<file path="config.mk">
export PLATFORM = ihp-sg13g2
export DESIGN_NAME = masked_and_scheduler_flat
export DESIGN_NICKNAME = d
export VERILOG_FILES = /design/src/rtl/masked_and_scheduler_if.sv /design/src/rtl/masked_and_scheduler.sv /design/src/flat_wrapper.sv
export SDC_FILE = /design/constraint.sdc
export NUM_CORES = 1
export LEC_CHECK = 0
export BUFFER_PORTS_ARGS = -buffer_cell sg13g2_buf_2
export CAP_MARGIN = 20
export CELL_PAD_IN_SITES_DETAIL_PLACEMENT = 0
export CELL_PAD_IN_SITES_GLOBAL_PLACEMENT = 1
export CORE_ASPECT_RATIO = 0.75
export CORE_MARGIN = 22
export CORE_UTILIZATION = 37
export CTS_CLUSTER_DIAMETER = 50
export DETAILED_ROUTE_END_ITERATION = 8
export PLACE_DENSITY_LB_ADDON = 0.25
export SKIP_LAST_GASP = 1
export SLEW_MARGIN = 40
export SYNTH_ARGS = -nofsm -noshare
export SYNTH_HDL_FRONTEND = slang
export SYNTH_SLANG_ARGS = --single-unit
</file>
<file path="constraint.sdc">
create_clock -name clk -period 1.1 [get_ports clk]
set_input_delay 0.11 -clock clk [delete_from_list [all_inputs] [get_ports clk]]
set_output_delay 0.11 -clock clk [all_outputs]
set_load 0.02 [all_outputs]
</file>
<file path="src/rtl/masked_and_scheduler_if.sv">
// Bundle of request, randomness, gadget and response signals for masked_and_scheduler.
// The slave modport is the scheduler's view; master is the surrounding system.
interface masked_and_scheduler_if #(
   parameter int SHARES = 4,
   parameter int RND_W  = 16
);
   logic              req0_valid;
   logic              req0_ready;
   logic [SHARES-1:0] req0_a;
   logic [SHARES-1:0] req0_b;
   logic              req1_valid;
   logic              req1_ready;
   logic [SHARES-1:0] req1_a;
   logic [SHARES-1:0] req1_b;
   logic              rnd_valid;
   logic              rnd_ready;
   logic [RND_W-1:0]  rnd;
   logic [SHARES-1:0] g_a;
   logic [SHARES-1:0] g_b;
   logic [RND_W-1:0]  g_r;
   logic              g_issue;
   logic [SHARES-1:0] g_c;
   logic              rsp_valid;
   logic              rsp_ready;
   logic              rsp_id;
   logic [SHARES-1:0] rsp_c;
   logic              busy;
   logic              rnd_repeat_err;

   modport slave (
      input  req0_valid, req0_a, req0_b,
      output req0_ready,
      input  req1_valid, req1_a, req1_b,
      output req1_ready,
      input  rnd_valid, rnd,
      output rnd_ready,
      output g_a, g_b, g_r, g_issue,
      input  g_c,
      output rsp_valid, rsp_id, rsp_c,
      input  rsp_ready,
      output busy, rnd_repeat_err
   );

   modport master (
      output req0_valid, req0_a, req0_b,
      input  req0_ready,
      output req1_valid, req1_a, req1_b,
      input  req1_ready,
      output rnd_valid, rnd,
      input  rnd_ready,
      input  g_a, g_b, g_r, g_issue,
      output g_c,
      input  rsp_valid, rsp_id, rsp_c,
      output rsp_ready,
      input  busy, rnd_repeat_err
   );
endinterface

</file>
<file path="src/rtl/masked_and_scheduler.sv">
// Round-robin sequencer sharing one registered masked AND gadget between two requesters.
// Optional macro RND_REPEAT_CHECK_EN flags a consumed randomness word equal to the previous one.
module masked_and_scheduler #(
   parameter int SHARES  = 4,
   parameter int RND_W   = 16,
   parameter int LATENCY = 1
) (
   input logic                 clk,
   input logic                 rst,
   masked_and_scheduler_if.slave bus
);

   localparam logic [1:0] IDLE  = 2'd0;
   localparam logic [1:0] ISSUE = 2'd1;
   localparam logic [1:0] WAIT  = 2'd2;
   localparam logic [1:0] RESP  = 2'd3;

   localparam logic [2:0] LAT = 3'(LATENCY);

   logic [1:0]        state;
   logic              last_grant;
   logic [2:0]        cnt;
   logic [SHARES-1:0] op_a;
   logic [SHARES-1:0] op_b;
   logic [RND_W-1:0]  op_r;
   logic              op_id;
   logic [SHARES-1:0] rsp_c_q;

   logic              grant;
   logic              grant_id;

   // Arbitration is gated by rst so every ready drops the moment reset asserts.
   always_comb begin
      grant    = 1'b0;
      grant_id = 1'b0;
      if (state == IDLE && !rst && bus.rnd_valid) begin
         if (bus.req0_valid && bus.req1_valid) begin
            grant    = 1'b1;
            grant_id = ~last_grant;
         end else if (bus.req0_valid) begin
            grant    = 1'b1;
            grant_id = 1'b0;
         end else if (bus.req1_valid) begin
            grant    = 1'b1;
            grant_id = 1'b1;
         end
      end
   end

   assign bus.req0_ready = grant & ~grant_id;
   assign bus.req1_ready = grant &  grant_id;
   assign bus.rnd_ready  = grant;

   // Operand and randomness registers only hold data during ISSUE, keeping the gadget quiet otherwise.
   always_ff @(posedge clk or posedge rst) begin
      if (rst) begin
         state      <= IDLE;
         last_grant <= 1'b1;
         cnt        <= 3'd0;
         op_a       <= '0;
         op_b       <= '0;
         op_r       <= '0;
         op_id      <= 1'b0;
         rsp_c_q    <= '0;
      end else begin
         case (state)
            IDLE: begin
               if (grant) begin
                  op_a       <= grant_id ? bus.req1_a : bus.req0_a;
                  op_b       <= grant_id ? bus.req1_b : bus.req0_b;
                  op_r       <= bus.rnd;
                  op_id      <= grant_id;
                  last_grant <= grant_id;
                  state      <= ISSUE;
               end
            end
            ISSUE: begin
               op_a  <= '0;
               op_b  <= '0;
               op_r  <= '0;
               cnt   <= 3'd1;
               state <= WAIT;
            end
            WAIT: begin
               if (cnt == LAT) begin
                  rsp_c_q <= bus.g_c;
                  cnt     <= 3'd0;
                  state   <= RESP;
               end else begin
                  cnt <= cnt + 3'd1;
               end
            end
            RESP: begin
               if (bus.rsp_ready) begin
                  rsp_c_q <= '0;
                  state   <= IDLE;
               end
            end
            default: state <= IDLE;
         endcase
      end
   end

   assign bus.g_a       = op_a;
   assign bus.g_b       = op_b;
   assign bus.g_r       = op_r;
   assign bus.g_issue   = (state == ISSUE);
   assign bus.rsp_valid = (state == RESP);
   assign bus.rsp_id    = op_id;
   assign bus.rsp_c     = rsp_c_q;
   assign bus.busy      = (state != IDLE);

`ifdef RND_REPEAT_CHECK_EN
   logic [RND_W-1:0] rnd_last;
   logic             repeat_err;

   // Compare each consumed word with the previous one; the flag stays set until reset.
   always_ff @(posedge clk or posedge rst) begin
      if (rst) begin
         rnd_last   <= '0;
         repeat_err <= 1'b0;
      end else if (grant) begin
         rnd_last <= bus.rnd;
         if (bus.rnd == rnd_last) begin
            repeat_err <= 1'b1;
         end
      end
   end

   assign bus.rnd_repeat_err = repeat_err;
`else
   assign bus.rnd_repeat_err = 1'b0;
`endif

endmodule
</file>
<file path="src/flat_wrapper.sv">
// flat-port wrapper written by rule: the top's interface ports become plain ports
module masked_and_scheduler_flat 
#(
   parameter int SHARES  = 4,
   parameter int RND_W   = 16,
   parameter int LATENCY = 1
)
  (clk, rst, bus_req0_valid, bus_req0_a, bus_req0_b, bus_req0_ready, bus_req1_valid, bus_req1_a, bus_req1_b, bus_req1_ready, bus_rnd_valid, bus_rnd, bus_rnd_ready, bus_g_a, bus_g_b, bus_g_r, bus_g_issue, bus_g_c, bus_rsp_valid, bus_rsp_id, bus_rsp_c, bus_rsp_ready, bus_busy, bus_rnd_repeat_err);
  masked_and_scheduler_if #(.SHARES(SHARES), .RND_W(RND_W)) bus_i ();
  input logic clk;
  input logic rst;
  input wire logic [$bits(bus_i.req0_valid)-1:0] bus_req0_valid;
  input wire logic [$bits(bus_i.req0_a)-1:0] bus_req0_a;
  input wire logic [$bits(bus_i.req0_b)-1:0] bus_req0_b;
  output wire logic [$bits(bus_i.req0_ready)-1:0] bus_req0_ready;
  input wire logic [$bits(bus_i.req1_valid)-1:0] bus_req1_valid;
  input wire logic [$bits(bus_i.req1_a)-1:0] bus_req1_a;
  input wire logic [$bits(bus_i.req1_b)-1:0] bus_req1_b;
  output wire logic [$bits(bus_i.req1_ready)-1:0] bus_req1_ready;
  input wire logic [$bits(bus_i.rnd_valid)-1:0] bus_rnd_valid;
  input wire logic [$bits(bus_i.rnd)-1:0] bus_rnd;
  output wire logic [$bits(bus_i.rnd_ready)-1:0] bus_rnd_ready;
  output wire logic [$bits(bus_i.g_a)-1:0] bus_g_a;
  output wire logic [$bits(bus_i.g_b)-1:0] bus_g_b;
  output wire logic [$bits(bus_i.g_r)-1:0] bus_g_r;
  output wire logic [$bits(bus_i.g_issue)-1:0] bus_g_issue;
  input wire logic [$bits(bus_i.g_c)-1:0] bus_g_c;
  output wire logic [$bits(bus_i.rsp_valid)-1:0] bus_rsp_valid;
  output wire logic [$bits(bus_i.rsp_id)-1:0] bus_rsp_id;
  output wire logic [$bits(bus_i.rsp_c)-1:0] bus_rsp_c;
  input wire logic [$bits(bus_i.rsp_ready)-1:0] bus_rsp_ready;
  output wire logic [$bits(bus_i.busy)-1:0] bus_busy;
  output wire logic [$bits(bus_i.rnd_repeat_err)-1:0] bus_rnd_repeat_err;
  assign bus_i.req0_valid = bus_req0_valid;
  assign bus_i.req0_a = bus_req0_a;
  assign bus_i.req0_b = bus_req0_b;
  assign bus_req0_ready = bus_i.req0_ready;
  assign bus_i.req1_valid = bus_req1_valid;
  assign bus_i.req1_a = bus_req1_a;
  assign bus_i.req1_b = bus_req1_b;
  assign bus_req1_ready = bus_i.req1_ready;
  assign bus_i.rnd_valid = bus_rnd_valid;
  assign bus_i.rnd = bus_rnd;
  assign bus_rnd_ready = bus_i.rnd_ready;
  assign bus_g_a = bus_i.g_a;
  assign bus_g_b = bus_i.g_b;
  assign bus_g_r = bus_i.g_r;
  assign bus_g_issue = bus_i.g_issue;
  assign bus_i.g_c = bus_g_c;
  assign bus_rsp_valid = bus_i.rsp_valid;
  assign bus_rsp_id = bus_i.rsp_id;
  assign bus_rsp_c = bus_i.rsp_c;
  assign bus_i.rsp_ready = bus_rsp_ready;
  assign bus_busy = bus_i.busy;
  assign bus_rnd_repeat_err = bus_i.rnd_repeat_err;
  masked_and_scheduler #(.SHARES(SHARES), .RND_W(RND_W), .LATENCY(LATENCY)) u_core (.clk(clk), .rst(rst), .bus(bus_i));
endmodule
</file>
==> run summary, run 1 <==
Status -> finished clean
Crit path kind -> flip-flop to primary output
Chip Height -> 122 um
R2r endpoint -> u_core.bus.g_b[0]
Crit path required time -> 0.99 ns
Top-area cell type share of the netlist area -> 56.4%
Commonest cells post-synth -> dfrbpq_1 (35), o21ai_1 (32), inv_1 (25), nand2_1 (24)
Total leakage power -> 260 nW
Diodes inserted -> 0
Row count -> 20
Layout Skew -> 0.00427 ns
Critical path endpoint category -> primary output
DRT Pass-1 Iters -> 4
Share of cells above drive strength 1 -> 38.4%
Die area -> 18200 sq um
IO buf count -> 76
CP max stage cell -> dfrbpq_2
I/O pins -> 78
Post-route minimum period -> 1.07 ns
Initial Util -> 38.6%
Syn_area_per_cell -> 16.9 sq um
Distinct cells, synth -> 26
Worst Hold Class -> input pin to flip-flop
Maxcap violations -> 0
Area growth, synth to finish -> 33.8%
First-pass GRT wire length -> 11.0 mm
GPL Wtd Cong -> 0.539
Tapcells -> 0
Final worst-path cycle share -> 97.0%
Post-Syn Nets -> 222
Min-Delay Endpoint -> u_core.state[1]
Hpwl dp -> 5.88 mm
CTS tree -> built
Num Clock Sinks -> 35
Unrepaired setup endpoints after global routing -> true
Root Buffer -> buf_4
Max-fanout violation count -> 0
CTS H-tree depth -> 3
Fmax -> 937 MHz
Setup violations, final -> 0
Worst reg-to-reg path cell count -> 8
Slew Viols, Final -> 0
Worst Setup Start Kind -> flip-flop
Drt wl/cell -> 25.0 um
CP arrival -> 0.96 ns
WHS Path Cells -> 2
Synthesized instance count -> 180
Hold Slack -> 0.0318 ns
Vias in the first global route -> 1683
Slew margin rel. -> 86.1%
Power density cells -> 1200 nW/um^2
Maximum net fanout on the critical path -> 5
Gr ovfl total -> 0
Worst skew pair latency -> 0.23 ns
Clock slew seen by the registers of the worst setup and hold paths -> 0.04 ns
CP peak stage delay -> 0.19 ns
CP cell instances -> nor2_2, inv_2, or3_2, inv_4, and2_2, buf_8
Routed WL -> 7.31 mm
1st-iter DRT viols -> 71
Hold Fails Final Rpt -> 0
Largest net degree at the start of global routing -> 9
GRT Total Usage -> 5.57%
Setup_tns -> 0 ns
Die W -> 149 um
Min-Delay Startpoint -> bus_rsp_ready
Synth Warn # -> 1
FF+latch count, synth -> 35
Initial antenna violation count -> 0
Routed Antenna Nets -> 0
CTS Buffer Depth -> 2
Core area -> 7870 sq um
Fin nets -> 331
Synth Cell Area -> 3040 sq um
Most frequent cell after synthesis -> dfrbpq_1
DR DRC count -> 0
CTS Hold Bufs -> 0
CTS buffer count -> 9
Peak supply drop -> 0.0136 V
Avg Vias per Cell -> 5.28
Leading post-synthesis cells by cell area -> dfrbpq_1 (56%), o21ai_1 (9.6%), nand2_1 (5.7%), inv_1 (4.5%), a21oi_2 (3.8%)
Sequential-to-total area share from yosys stat -> 56.4%
R2R setup slack -> 0.07 ns
Least-Margin Pin Slew -> 0.350 ns
Area leader, netlist -> dfrbpq_1
Routed via count -> 1543
Top_reg_cell synth -> dfrbpq_1
Worst R2R Start -> u_core.state[1]
-- power by group --
part | internal [W] | switching (W) | total, W
Sequential | 0.00250 | 0.000172 | 0.00267
Clock | 0.000313 | 0.000316 | 0.000629
Combinational | 0.000655 | 0.000912 | 0.00157
Total | 0.00346 | 0.00140 | 0.00487
-- worst max-delay path: cells and delay by family (launching register included) --
| family | cells | cell delay [ns] |
|---|---|---|
| DFF | 1 | 0.19 |
| and+or+nand+nor | 3 | 0.37 |
| buffers and inverters | 3 | 0.16 |
-- logic make-up after synthesis --
| logic type | count (synthesis) | synth area share, % |
|---|---|---|
| AOI/OAI and AO/OA | 55 | 19.0 |
| and+or+nand+nor | 53 | 14.7 |
| DFF | 35 | 56.4 |
| buffers and inverters | 35 | 9.13 |
| xor gates and xnor gates | 1 | 0.478 |
| other | 1 | 0.239 |
-- sequential cells by signal, indices dropped and copies added, names as in the netlist --
name and count:
u_core.bus.g_r 16, u_core.bus.g_a 4, u_core.bus.g_b 4, u_core.bus.rsp_c 4
u_core.cnt 3, u_core.state 2, u_core.bus.rsp_id 1, u_core.last_grant 1
-- what timing repair did --
item	4_1_cts	5_1_grt
setup endpoints to repair	4	5
setup buffers	5	4
gates resized for setup	7	6
pin swaps	2	3
-- cells in the final DEF, fill, tap and decap left out, types with 3 or more instances in the layout --
master,count
nor2_1,3
dfrbpq_1,33
inv_1,30
nand2b_1,3
nand2_1,23
nor3_1,3
buf_2,81
buf_8,4
a21oi_1,5
nand3_1,9
o21ai_1,32
a21oi_2,8
buf_4,9
buf_1,20
a21o_1,9
-- per-stage QoR --
stage / total power [W] / util (%) / setup slack (ns) / std cells / cell area, sq um
after floorplan: 0.00360 / - / 0.153 / 180 / 3040
after global placement: 0.00422 / 47.9 / 0.146 / 269 / 3770
final: 0.00487 / 51.6 / 0.0331 / 292 / 4070
after detailed placement: 0.00422 / 47.9 / 0.140 / 269 / 3770
after global routing: 0.00515 / 51.6 / -0.0404 / 292 / 4070
after CTS: 0.00489 / 50.9 / -0.0143 / 288 / 4000
-- metal layers --
layer | GRT usage (%) | up-vias | routed length [um]
Metal4 | 0 | 0 | 6
Metal2 | 13.0 | 705 | 3750
Metal5 | 0 | - | 0
Metal1 | - | 836 | -
Metal3 | 9.63 | 2 | 3550
-- cell type report --
type                       instances  area, sq um
tie                                1         7.26
multi-input combinational        109         1050
fill                             471         3810
inverter                          28          161
clock inverter                     5         27.2
timing repair buffer             105          974
clock buffer                       9          131
sequential                        35         1720
-- how the worst max path moves through the flow --
stage | from | to | slack, ns | cells after the start
2_1_floorplan | u_core.state[0] | bus_req0_ready | 0.15 | 7
3_3_place_gp | rst | u_core.bus.g_b[1] | 0.15 | 6
3_5_place_dp | rst | u_core.bus.g_r[5] | 0.14 | 7
4_1_cts | u_core.state[0] | bus_req0_ready | -0.01 | 6
5_1_grt | u_core.state[1] | bus_req0_ready | -0.04 | 6
6_report | u_core.state[1] | bus_req0_ready | 0.03 | 6
Note: power is estimated with default switching activity, not from simulation.
==> run 2: changes to the inputs <==
==> constraint.sdc (replaced) <==
create_clock -name clk -period 1.1 [get_ports clk]
set_input_delay 0.055 -clock clk [delete_from_list [all_inputs] [get_ports clk]]
set_output_delay 0.055 -clock clk [all_outputs]
set_load 0.02 [all_outputs]
==> run 2 against run 1 <==
  * Register-to-register slack improved by 0.02 ns
  * Combinational power rose by 3%
  * Total power rose by 0.99%
  * Count of clock-buffer cells in the layout did not move
  * Critical endpoint is now bus_req1_ready
  * Largest power group unchanged
  * Core utilization rose by 3.8 points
  * Flip-flop and latch count did not move
  * Clock skew rose by 0.00077 ns
  * Sequential share of layout area fell by 2.9 points
  * Worst setup slack got worse by 0.021 ns
  * Final cell count rose by 6.2%
  * First-iteration DRC count fell by 30%
==> run summary, run 2 (synthesis gave the netlist of run 1 again) <==
CP cell instances -> nor2_2, inv_2, or3_1, buf_8, nor2_2, buf_8
Hpwl dp -> 5.89 mm (+0.27%)
DR WL Metal3 -> 3.41 mm (-3.8%)
Largest net degree at the start of global routing -> 9 (unchanged)
I/O pins -> 78 (unchanged)
Final worst-path cycle share -> 98.9% (+1.9 points)
CP max stage cell -> or3_1
Slew Viols, Final -> 0 (unchanged)
Gr ovfl total -> 0 (unchanged)
Status -> finished clean
Clock slew seen by the registers of the worst setup and hold paths -> 0.04 ns (about the same)
CP peak stage delay -> 0.21 ns (+0.02 ns)
Fin worst setup slack -> 0.0125 ns (-0.0206 ns)
Drt wl/cell -> 25.4 um (+1.4%)
CTS buffer count -> 9 (unchanged)
DR DRC count -> 0 (unchanged)
Vias in the first global route -> 1727 (+2.6%)
Max-fanout violation count -> 0 (unchanged)
Initial Util -> 38.6% (unchanged)
Tapcells -> 0 (unchanged)
Fmax -> 920 MHz (-1.9%)
R2r endpoint -> u_core.bus.g_b[2]
Setup_tns -> 0 ns (unchanged)
CP arrival -> 1.03 ns (+0.07 ns)
Routed Antenna Nets -> 0 (unchanged)
Root Buffer -> buf_4
Setup violations, final -> 0 (unchanged)
CTS tree -> built
Min-Delay Startpoint -> bus_req1_a[3]
Crit path required time -> 1.04 ns (+0.05 ns)
Unrepaired setup endpoints after global routing -> true
Die W -> 149 um (unchanged)
DRT Pass-1 Iters -> 4 (unchanged)
Layout Skew -> 0.00504 ns (+0.000773 ns)
Critical path endpoint category -> primary output
Dpl ws -> 0.125 ns (-0.0147 ns)
Peak supply drop -> 0.0102 V (-25%)
Post-route minimum period -> 1.09 ns (+0.0206 ns)
Share of cells above drive strength 1 -> 33.2% (-5.1 points)
Total leakage power -> 249 nW (-3.9%)
Routed WL -> 7.86 mm (+7.6%)
Hold Slack -> 0.0889 ns (+0.0572 ns)
Initial antenna violation count -> 0 (unchanged)
1st-iter DRT viols -> 50 (-30%)
Min-Delay Endpoint -> u_core.bus.g_a[3]
Chip Height -> 122 um (unchanged)
Slew margin rel. -> 85.9% (-0.12 points)
Avg Vias per Cell -> 5.25 (-0.56%)
Max reg flops -> 16 (unchanged)
CTS H-tree depth -> 3 (unchanged)
Die area -> 18200 sq um (unchanged)
Worst skew pair latency -> 0.23 ns (about the same)
Metal4 WL -> 82 um (+1300%)
Maximum net fanout on the critical path -> 3 (-2)
Area growth, synth to finish -> 43.8%
Diodes inserted -> 0 (unchanged)
GPL Wtd Cong -> 0.537 (-0.46%)
Most frequent cells in the layout -> buf_2 (75), dfrbpq_1 (33), o21ai_1 (32), inv_1 (30), nand2_1 (24)
Power density cells -> 1120 nW/um^2 (-6.0%)
Commonest non-fill, non-tap cell in the layout -> buf_2
Num Clock Sinks -> 35 (unchanged)
First-pass GRT wire length -> 11.7 mm (+6.6%)
Core area -> 7870 sq um (unchanged)
Least-Margin Pin Slew -> 0.353 ns (+0.00311 ns)
IO buf count -> 76 (unchanged)
Hold Fails Final Rpt -> 0 (unchanged)
CP startpoint -> u_core.state[1]
R2R setup slack -> 0.09 ns (+0.02 ns)
Routed via count -> 1629 (+5.6%)
Worst R2R Start -> u_core.state[1]
Worst reg-to-reg path cell count -> 7 (-1)
Wl on Metal2 -> 4.37 mm (+16%)
Maxcap violations -> 0 (unchanged)
Worst Hold Class -> input pin to flip-flop
Worst Setup Start Kind -> flip-flop
Fin nets -> 349 (+5.4%)
WHS Path Cells -> 4 (+2)
GRT Total Usage -> 5.92% (+0.35 points)
CTS Buffer Depth -> 2 (unchanged)
Crit path kind -> flip-flop to primary output
Row count -> 20 (unchanged)
==> run 2: metal layers <==
layer / share of wire [%] / GRT usage (%) / up-vias
Metal4: 1.0 / 0 / 0
Metal3: 43 / 9.37 / 15
Metal2: 56 / 14.9 / 739
Metal1: - / - / 875
Metal5: 0 / 0 / -
==> run 2: layout make-up <==
type | instances | area, sq um
Clock buffer | 9 | 131
Clock inverter | 5 | 27.2
Fill cell | 436 | 3510
Inverter | 28 | 161
Multi-Input combinational cell | 109 | 1040
Sequential cell | 35 | 1720
Tie cell | 1 | 7.26
Timing Repair Buffer | 123 | 1280
==> run 2: report_power, final <==
part / total, W / switching, W / internal, W
sequential: 0.00267 / 0.000181 / 0.00249
combinational: 0.00161 / 0.000930 / 0.000680
clock: 0.000629 / 0.000316 / 0.000313
==> run 2: what timing repair did <==
item | CTS | global route
setup buffers | 0 | 4
hold endpoints to repair | 21 | 0
hold buffers | 21 | 0
resized for setup | 3 | 7
endpoints found under the setup margin | 2 | 3
pin swaps | 0 | 3
==> run 2: critical path: cells and delay by family, from the launching register on <==
kind | cells | cell delay, ns
DFF | 1 | 0.20
and+or+nand+nor | 3 | 0.36
buffers and inverters | 3 | 0.24
==> run 2: through the flow <==
stage               util (%)  cell area, sq um  std cells  total power (W)
floorplan                  -              3040        180          0.00360
global placement        47.9              3770        271          0.00422
detailed placement      47.9              3770        271          0.00422
CTS                     54.4              4280        306          0.00490
global route            55.5              4370        310          0.00517
finish                  55.5              4370        310          0.00491
==> run 2: worst max path at each step <==
| stage | endpoint | slack, ns | cells past startpoint |
|---|---|---|---|
| global placement | u_core.bus.rsp_id | 0.17 | 6 |
| finish | bus_req1_ready | 0.01 | 6 |
| CTS | bus_req1_ready | -0.03 | 6 |
| floorplan | u_core.bus.g_a[0] | 0.18 | 7 |
| detailed placement | u_core.bus.rsp_id | 0.12 | 6 |
| global route | bus_req1_ready | -0.05 | 6 |
==> run 3: changes to the inputs <==
--- a/config.mk
+++ b/config.mk
@@ -5,15 +5,15 @@
 export SDC_FILE = /design/constraint.sdc
 export NUM_CORES = 1
 export LEC_CHECK = 0
-export BUFFER_PORTS_ARGS = -buffer_cell sg13g2_buf_2
 export CAP_MARGIN = 20
 export CELL_PAD_IN_SITES_DETAIL_PLACEMENT = 0
 export CELL_PAD_IN_SITES_GLOBAL_PLACEMENT = 1
 export CORE_ASPECT_RATIO = 0.75
 export CORE_MARGIN = 22
-export CORE_UTILIZATION = 37
+export CORE_UTILIZATION = 46
 export CTS_CLUSTER_DIAMETER = 50
 export DETAILED_ROUTE_END_ITERATION = 8
+export DONT_BUFFER_PORTS = 1
 export PLACE_DENSITY_LB_ADDON = 0.25
 export SKIP_LAST_GASP = 1
 export SLEW_MARGIN = 40
==> run 3 against run 2 <==
  * Count of clock-buffer cells in the layout unchanged
  * Critical endpoint is now bus_req0_ready
  * Final area down 15%
  * Largest power group unchanged
  * Non-clock buffer count fell by 76
  * Clock skew fell by 0.0017 ns
  * Critical path depth did not move
  * Register-to-register slack about the same
  * Worst setup slack improved by 0.048 ns
  * Combinational power down 44%
==> run summary, run 3 (synthesis gave the netlist of run 1 again) <==
Fmax -> 962 MHz (+4.6%)
Tapcells -> 0 (unchanged)
GRT Total Usage -> 6.42% (+0.50 points)
Total leakage power -> 190 nW (-24%)
Final worst-path cycle share -> 94.5% (-4.3 points)
Power density cells -> 1220 nW/um^2 (+8.7%)
Slew Viols, Final -> 0 (unchanged)
Gr ovfl total -> 0 (unchanged)
I/O pins -> 78 (unchanged)
CP cell instances -> nor2_2, inv_2, or3_2, inv_4, buf_8, and2_2
IO buf count -> 0 (-100%)
Vias in the first global route -> 1468 (-15%)
Drt wl/cell -> 31.0 um (+22%)
Root Buffer -> buf_4
Avg Vias per Cell -> 6.03 (+15%)
Clock slew seen by the registers of the worst setup and hold paths -> 0.04 ns (about the same)
Largest net degree at the start of global routing -> 12 (+3)
Critical path endpoint category -> primary output
Max reg flops -> 16 (unchanged)
Worst Hold Class -> input pin to flip-flop
CTS tree -> built
Share of cells above drive strength 1 -> 14.1% (-19 points)
Worst Setup Start Kind -> flip-flop
CP max stage cell -> or3_2
Initial Util -> 47.7% (+9.1 points)
CTS H-tree depth -> 3 (unchanged)
Diodes inserted -> 0 (unchanged)
Initial antenna violation count -> 0 (unchanged)
FILL cells -> 342 (-22%)
Design area -> 3710 sq um (-15%)
Layout Skew -> 0.00331 ns (-0.00174 ns)
GPL Wtd Cong -> 0.539 (+0.47%)
Max-fanout violation count -> 0 (unchanged)
Maximum net fanout on the critical path -> 5 (+2)
CTS buffer count -> 9 (unchanged)
Crit path required time -> 1.04 ns (about the same)
Setup violations, final -> 0 (unchanged)
Routed WL -> 7.25 mm (-7.8%)
CP arrival -> 0.98 ns (-0.05 ns)
Hpwl dp -> 5.39 mm (-8.4%)
Post-route minimum period -> 1.04 ns (-0.0477 ns)
Unrepaired setup endpoints after global routing -> true
Die W -> 138 um (-7.3%)
Commonest non-fill, non-tap cell in the layout -> dfrbpq_1
Area growth, synth to finish -> 22.1%
Die area -> 15800 sq um (-13%)
Peak supply drop -> 0.00618 V (-39%)
Most frequent cells in the layout -> dfrbpq_1 (34), o21ai_1 (32), inv_1 (30), nand2_1 (24), dlygate4sd3_1 (22)
Maxcap violations -> 0 (unchanged)
Core area -> 6370 sq um (-19%)
Status -> finished clean
Fin nets -> 273 (-22%)
DRT Pass-1 Iters -> 4 (unchanged)
Least-Margin Pin Slew -> 0.310 ns (-0.0423 ns)
Routed Antenna Nets -> 0 (unchanged)
Dpl cell area -> 3080 sq um (-18%)
CP peak stage delay -> 0.20 ns (about the same)
Slew margin rel. -> 87.6% (+1.7 points)
Hold Fails Final Rpt -> 0 (unchanged)
Crit path kind -> flip-flop to primary output
DR DRC count -> 0 (unchanged)
Setup_tns -> 0 ns (unchanged)
First-pass GRT wire length -> 10.6 mm (-9.4%)
CTS Buffer Depth -> 2 (unchanged)
1st-iter DRT viols -> 85 (+70%)
Worst skew pair latency -> 0.22 ns (about the same)
Routed via count -> 1412 (-13%)
Row count -> 18 (-10%)
Chip Height -> 114 um (-6.6%)
Num Clock Sinks -> 35 (unchanged)
[run 3: cell types whose count changed in the layout (fill, tap and decap cells not counted), sizes merged]
cell,before,now
dlygate4sd3,21,22
buf,111,34
[run 3: through the flow]
| stage | utilization (%) | std cells | power [W] | hold WS [ns] | setup WS [ns] |
|---|---|---|---|---|---|
| after floorplan | - | 180 | 0.00360 | 0.128 | 0.184 |
| after global placement | 48.3 | 193 | 0.00381 | 0.138 | 0.158 |
| after detailed placement | 48.3 | 193 | 0.00385 | 0.137 | 0.0789 |
| after CTS | 57.0 | 231 | 0.00454 | 0.00263 | 0.000462 |
| after global routing | 58.3 | 234 | 0.00479 | 0.00445 | -0.0164 |
| final | 58.3 | 234 | 0.00453 | 0.0243 | 0.0602 |
[run 3: worst paths after layout]
check | slack, ns | end | cells past startpoint | from
hold / removal | 0.02 | u_core.bus.g_a[2] | 3 | bus_req1_valid
setup / recovery | 0.06 | bus_req0_ready | 6 | u_core.state[1]
min in group asynchronous | 0.11 | u_core.bus.g_r[2] | 1 | rst
setup reg to reg | 0.10 | u_core.bus.g_b[1] | 7 | u_core.state[1]
hold reg to reg | 0.30 | u_core.last_grant | 2 | u_core.last_grant
max in group asynchronous | 0.69 | u_core.bus.g_b[3] | 2 | rst
[run 3: cell type report]
cell class                 count  area [sq um]  area share, %
tie                            1          7.26          0.196
clock buffer                   9           131           3.52
clock inverter                 5          27.2          0.733
timing repair buffer          47           624           16.8
multi-input combinational    109          1040           28.1
sequential                    35          1720           46.3
inverter                      28           161           4.35
[run 3: per-layer routing]
layer | GRT usage, % | wire (um) | up-vias
Metal5 | 0 | 0 | -
Metal2 | 17.0 | 4060 | 674
Metal1 | - | - | 721
Metal3 | 9.84 | 3120 | 17
Metal4 | 0 | 76 | 0
[run 3: where the power goes]
group,switching [W],internal [W],total [W]
Clock,0.000306,0.000313,0.000619
Sequential,0.000519,0.00250,0.00302
Combinational,0.000501,0.000396,0.000897
[run 3: timing repair]
action | CTS | global route
endpoints found under the hold margin | 21 | 1
cloned | 0 | 0
hold buffers | 21 | 1
setup endpoints to repair | 2 | 4
pin swaps | 3 | 3
setup buffers | 3 | 2
resized for setup | 8 | 5
[run 3: worst max-delay path, delay by kind of cell (launching register included)]
kind / cells / cell delay (ns)
AND/OR/NAND/NOR: 3 / 0.41
flip-flops: 1 / 0.19
buffers and inverters: 3 / 0.17
